[src/rtl/fetch_unit.sv]
// Instruction fetch front end: issues sequential word fetches, buffers up to two
// returned instructions with their PCs, and drops in-flight responses after a redirect.
module fetch_unit #(
  parameter logic [31:0] RESET_PC = 32'h0000_0000
) (
  input  logic        clk,
  input  logic        rst,
  output logic        imem_req_valid,
  input  logic        imem_req_ready,
  output logic [31:0] imem_req_addr,
  input  logic        imem_rsp_valid,
  input  logic [31:0] imem_rsp_data,
  input  logic        redirect_valid,
  input  logic [31:0] redirect_pc,
  output logic        instr_valid,
  input  logic        instr_ready,
  output logic [31:0] instr,
  output logic [31:0] instr_pc,
  output logic [31:0] instr_pc_plus4
);

  typedef enum logic [1:0] {IDLE, FETCH, FLUSH} state_t;

  state_t      state;
  logic [31:0] fetch_pc;
  logic [1:0]  outstanding;
  logic [1:0]  stale;
  logic [1:0]  fifo_count;
  logic        head;
  logic [31:0] fifo_instr [2];
  logic [31:0] fifo_pc    [2];

  logic        req_fire;
  logic        rsp_legal;
  logic        rsp_fetch;
  logic        rsp_push;
  logic        pop;
  logic        tail;
  logic [1:0]  inflight_next;
  logic [31:0] rsp_pc;
  logic [31:0] target_pc;
  logic        unused_redirect_bits;

  assign unused_redirect_bits = ^redirect_pc[1:0];
  assign target_pc = {redirect_pc[31:2], 2'b00};

  // Credit counts both in-flight requests and buffered entries, so the
  // FIFO can never overflow and responses never need back-pressure.
  assign imem_req_valid = (state == FETCH) &&
                          ((3'(outstanding) + 3'(fifo_count)) < 3'd2);
  assign imem_req_addr  = fetch_pc;
  assign req_fire       = imem_req_valid && imem_req_ready;

  // A response with nothing in flight is dropped without touching any count.
  assign rsp_legal = imem_rsp_valid &&
                     (((state == FETCH) && (outstanding != 2'd0)) ||
                      ((state == FLUSH) && (stale != 2'd0)));
  assign rsp_fetch = rsp_legal && (state == FETCH);
  assign rsp_push  = rsp_fetch && !redirect_valid;

  // Requests since the last redirect are consecutive words, so the oldest
  // outstanding one sits outstanding*4 bytes behind fetch_pc.
  assign rsp_pc        = fetch_pc - {28'd0, outstanding, 2'b00};
  assign inflight_next = outstanding + 2'(req_fire) - 2'(rsp_fetch);

  assign instr_valid    = (fifo_count != 2'd0);
  assign instr          = fifo_instr[head];
  assign instr_pc       = fifo_pc[head];
  assign instr_pc_plus4 = instr_pc + 32'd4;
  assign pop            = instr_valid && instr_ready && !redirect_valid;
  assign tail           = head ^ fifo_count[0];

  always_ff @(posedge clk or negedge rst) begin
    if (!rst) begin
      state       <= IDLE;
      fetch_pc    <= RESET_PC;
      outstanding <= 2'd0;
      stale       <= 2'd0;
      fifo_count  <= 2'd0;
      head        <= 1'b0;
      // NOTE: the two FIFO slots are reset because the head entry drives
      // instr/instr_pc directly and must read as zero out of reset.
      for (int i = 0; i < 2; i++) begin
        fifo_instr[i] <= '0;
        fifo_pc[i]    <= '0;
      end
    end else begin
      case (state)
        IDLE: begin
          state <= FETCH;
          if (redirect_valid) fetch_pc <= target_pc;
        end
        FETCH: begin
          if (redirect_valid) begin
            fetch_pc    <= target_pc;
            fifo_count  <= 2'd0;
            outstanding <= 2'd0;
            stale       <= inflight_next;
            state       <= (inflight_next != 2'd0) ? FLUSH : FETCH;
          end else begin
            if (req_fire) fetch_pc <= fetch_pc + 32'd4;
            outstanding <= inflight_next;
            if (rsp_push) begin
              fifo_instr[tail] <= imem_rsp_data;
              fifo_pc[tail]    <= rsp_pc;
            end
            fifo_count <= fifo_count + 2'(rsp_push) - 2'(pop);
            if (pop) head <= ~head;
          end
        end
        FLUSH: begin
          if (redirect_valid) fetch_pc <= target_pc;
          if (rsp_legal) begin
            stale <= stale - 2'd1;
            if (stale == 2'd1) state <= FETCH;
          end
        end
        default: state <= IDLE;
      endcase
    end
  end

endmodule

[config.mk]
export PLATFORM = ihp-sg13g2
export DESIGN_NAME = fetch_unit
export DESIGN_NICKNAME = d
export VERILOG_FILES = /design/src/rtl/fetch_unit.sv
export SDC_FILE = /design/constraint.sdc
export NUM_CORES = 1
export LEC_CHECK = 0
export BUFFER_PORTS_ARGS = -buffer_cell sg13g2_buf_2
export CAP_MARGIN = 20
export CORE_ASPECT_RATIO = 1.75
export CORE_MARGIN = 24
export CORE_UTILIZATION = 51
export CTS_CLUSTER_SIZE = 6
export DETAILED_ROUTE_END_ITERATION = 7
export PLACE_DENSITY = 0.79
export SYNTH_ARGS = -nofsm -noshare
export SYNTH_HDL_FRONTEND = slang
export SYNTH_SLANG_ARGS = --single-unit
[constraint.sdc]
create_clock -name clk -period 1.68 [get_ports clk]
set_clock_uncertainty 0.1 [all_clocks]
set_input_delay 0.252 -clock clk [delete_from_list [all_inputs] [get_ports clk]]
set_output_delay 0.252 -clock clk [all_outputs]
set_load 0.01 [all_outputs]
==> out/results.txt <==
outcome -> finished with violations
violated checks -> max-fanout violations, negative setup slack
Tap Count -> 0
top-count cell post-synth -> dfrbpq_1
leading register cell type out of synthesis -> dfrbpq_1
final core utilization -> 69.4%
crit-path most repeated cell -> buf_1
post-layout worst setup margin -> -579 ps
ant diodes -> 0
GPL Wtd Cong -> 0.572
total global routing overflow -> 0
initial antenna violation count -> 0
vias per std cell -> 6.29
max_cap viols -> 0
Post-Syn Area -> 16700 µm²
total track usage -> 10.2%
Metal2 Wirelength -> 22500 µm
Clk pin slew, worst setup/hold paths -> 30 ps
max-fanout violation count -> 1
share of layout cells above drive strength 1 -> 25.6%
FF+latch count, synth -> 163
final hold vios -> 0
fin crit period -> 2260 ps
Crit path arrival time -> 1910 ps
Core Footprint -> 32100 µm²
top sig layer -> Metal5
critical-path cell list -> buf_1 -> buf_8 -> mux2_1 -> and2_2 -> buf_1 -> nand4_1 -> buf_2 -> nor2_2 -> buf_1 -> nand3_1 -> xnor2_1 -> buf_2
period utilisation layout -> 134%
Post-synth top cells -> 163 x dfrbpq_1, 122 x mux2_1, 107 x a21oi_1, 83 x nor2_1, 77 x o21ai_1
P&R area growth vs syn -> 33.1%
wire length on Metal4 -> 2170 µm
CTS tree -> done
Pleak -> 817 nW
Die X -> 185 µm
Slew Limit Fails -> 0
FMAX -> 443 MHz
Hold WC Path Type -> input port to flip-flop
Synth warnings -> 1
power density cells -> 949 nW/µm²
first drt pass iteration count -> 5
die area -> 53100 µm²
buffer and inverter count on the worst path -> 6
delay-heaviest family, CP -> buffers and inverters
Port Buffers -> 191
Antenna Nets Post-Route -> 0
die extent in y -> 287 µm
Crit Path Max Fanout -> 3
first-pass GRT wire length -> 61400 µm
critical path's slowest cell -> dfrbpq_2
largest net degree at the start of global routing -> 17
Mapped Avg Cell Area -> 17.1 µm²
Synth cell types -> 34
Max VDD drop -> 12.1 mV
vias in the first global route -> 8618
drt drc -> 0
CP startpoint kind -> flip-flop
Final #Nets -> 1461
Setup TNS -> -12400 ps
Starting Density -> 52.1%
WL Metal3 -> 17000 µm
Routed WL per cell -> 29.9 µm
Crit Path Class -> flip-flop to primary output
initial DRC count -> 520
top-area cell type share of the netlist area -> 47.8%
Max Root-Sink Buffers -> 3
Root Buffer -> buf_8
CTS Buf Count -> 49
Tightest Pin Transition -> 272 ps
Synth Instances -> 975
Required @ worst endpoint -> 1330 ps
Slew HR -> 89.1%
Setup-failing EPs final -> 29
RSZ-0062 raised after global routing -> yes
DP Wirelength -> 29500 µm
IO Count -> 200
Clock Sinks -> 163
H-tree level count -> 5
via count -> 8755
Setup crit end kind -> primary output
Row Count -> 62
CP max stage delay -> 190 ps
worst skew pair latency -> 370 ps
top cells by area, synth -> dfrbpq_1 48%, mux2_1 13%, a21oi_1 5.8%
sequential area share after synthesis -> 47.8%
dominant cell type by area after synthesis -> dfrbpq_1
Routed WL -> 41600 µm
report_power, final:
| group | switching, mW | internal (mW) |
|---|---|---|
| clock network | 1.31 | 2.83 |
| registers | 0.926 | 7.79 |
| logic | 4.15 | 4.11 |
layout by cell type, fill, tap and decap left out, types with 2 or more instances in the layout:
cell,Yosys,layout
or4_1,2,2
nand2_2,0,4
or2_1,13,13
o21ai_1,77,77
a22oi_1,13,13
a21o_1,13,13
and2_1,8,6
nand2b_1,20,18
xor2_1,17,17
nor4_1,14,8
nor3_2,2,6
and2_2,0,2
nor2_2,0,2
xnor2_1,44,44
nor2b_1,5,5
nand2_1,41,37
nor3_1,20,16
and4_1,3,2
a21oi_1,107,103
buf_4,6,11
nor4_2,2,8
dlygate4sd3_1,0,40
buf_8,1,61
mux2_2,0,4
mux2_1,122,118
nand2b_2,1,3
buf_1,62,155
buf_16,2,18
nand4_1,22,22
dfrbpq_1,163,162
nor2_1,83,81
nand3_1,33,33
and3_1,7,6
tielo,1,6
buf_2,34,229
a21oi_2,0,4
or3_1,4,4
inv_1,31,33
final timing paths:
check / cells after the start / slack [ps] / end / from
hold reg to reg: 2 / 210 / fifo_pc[62]$_DFFE_PN0P_ / fifo_pc[62]$_DFFE_PN0P_
setup / recovery: 12 / -580 / instr_pc_plus4[14] / head$_DFFE_PN0P_
max in group asynchronous: 3 / 870 / fifo_instr[7]$_DFFE_PN0P_ / rst
min in group asynchronous: 2 / 210 / imem_req_addr[15]$_DFFE_PN0P_ / rst
setup reg to reg: 8 / 90 / fifo_pc[57]$_DFFE_PN0P_ / imem_req_addr[13]$_DFFE_PN0P_
hold / removal: 2 / 20 / outstanding[1]$_DFFE_PN0P_ / redirect_valid
cells by family (layout without fill, tap and decap cells):
family                    after synthesis  after routing  synth area share [%]
buffers and inverters                 136            548                  6.75
AOI/OAI and AO/OA                     210            210                  11.8
muxes                                 122            122                  13.2
and+or+nand+nor                       282            282                  15.1
other                                   1              6                0.0434
xor gates and xnor gates               61             61                  5.30
DFF                                   163            163                  47.8
per-layer routing:
metal	GRT usage, %	vias up
Metal1	-	4325
Metal2	27.0	4137
Metal5	0	-
Metal4	0.875	2
Metal3	14.3	291
state kept, by name, indices dropped and copies added (netlist names):
signal	cells
head	1
fifo_instr	64
fifo_pc	60
state	2
outstanding	2
imem_req_addr	30
stale	2
fifo_count	2
area by class of cell:
class	count	area, µm²
fill	1387	9820
clock buffer	49	1500
tie	6	43.5
clock inverter	3	16.3
timing repair buffer	465	4770
sequential	163	7990
multi-input combinational	675	7750
inverter	31	171
per-stage QoR:
step	instance area, µm²	setup slack (ps)	instances	total power, mW	hold slack (ps)
6_report	22200	-579	1392	21.1	18.1
2_1_floorplan	16800	12.6	980	12.9	181
4_1_cts	21800	-487	1379	20.6	4.00
5_1_grt	22200	-665	1392	22.1	1.91
3_5_place_dp	19300	-197	1270	16.0	195
3_3_place_gp	19300	-168	1270	15.8	193
worst reg2reg max path, stage delays in order, from the launching register on:
cell	delay [ps]
dfrbpq_1	180
or3_1	200
nor4_2	160
nand4_1	140
buf_4	130
buf_2	120
nor4_2	180
xnor2_1	170
a21oi_1	110
repair_timing:
item                                    CTS  global route
setup buffers                            23            14
gates resized for setup                  49            51
hold buffers                             36             4
endpoints found under the setup margin   69            89
endpoints found under the hold margin    67             5
cloned                                    0             0
pin swaps                                20            17
Note: power is estimated with default switching activity, not from simulation.
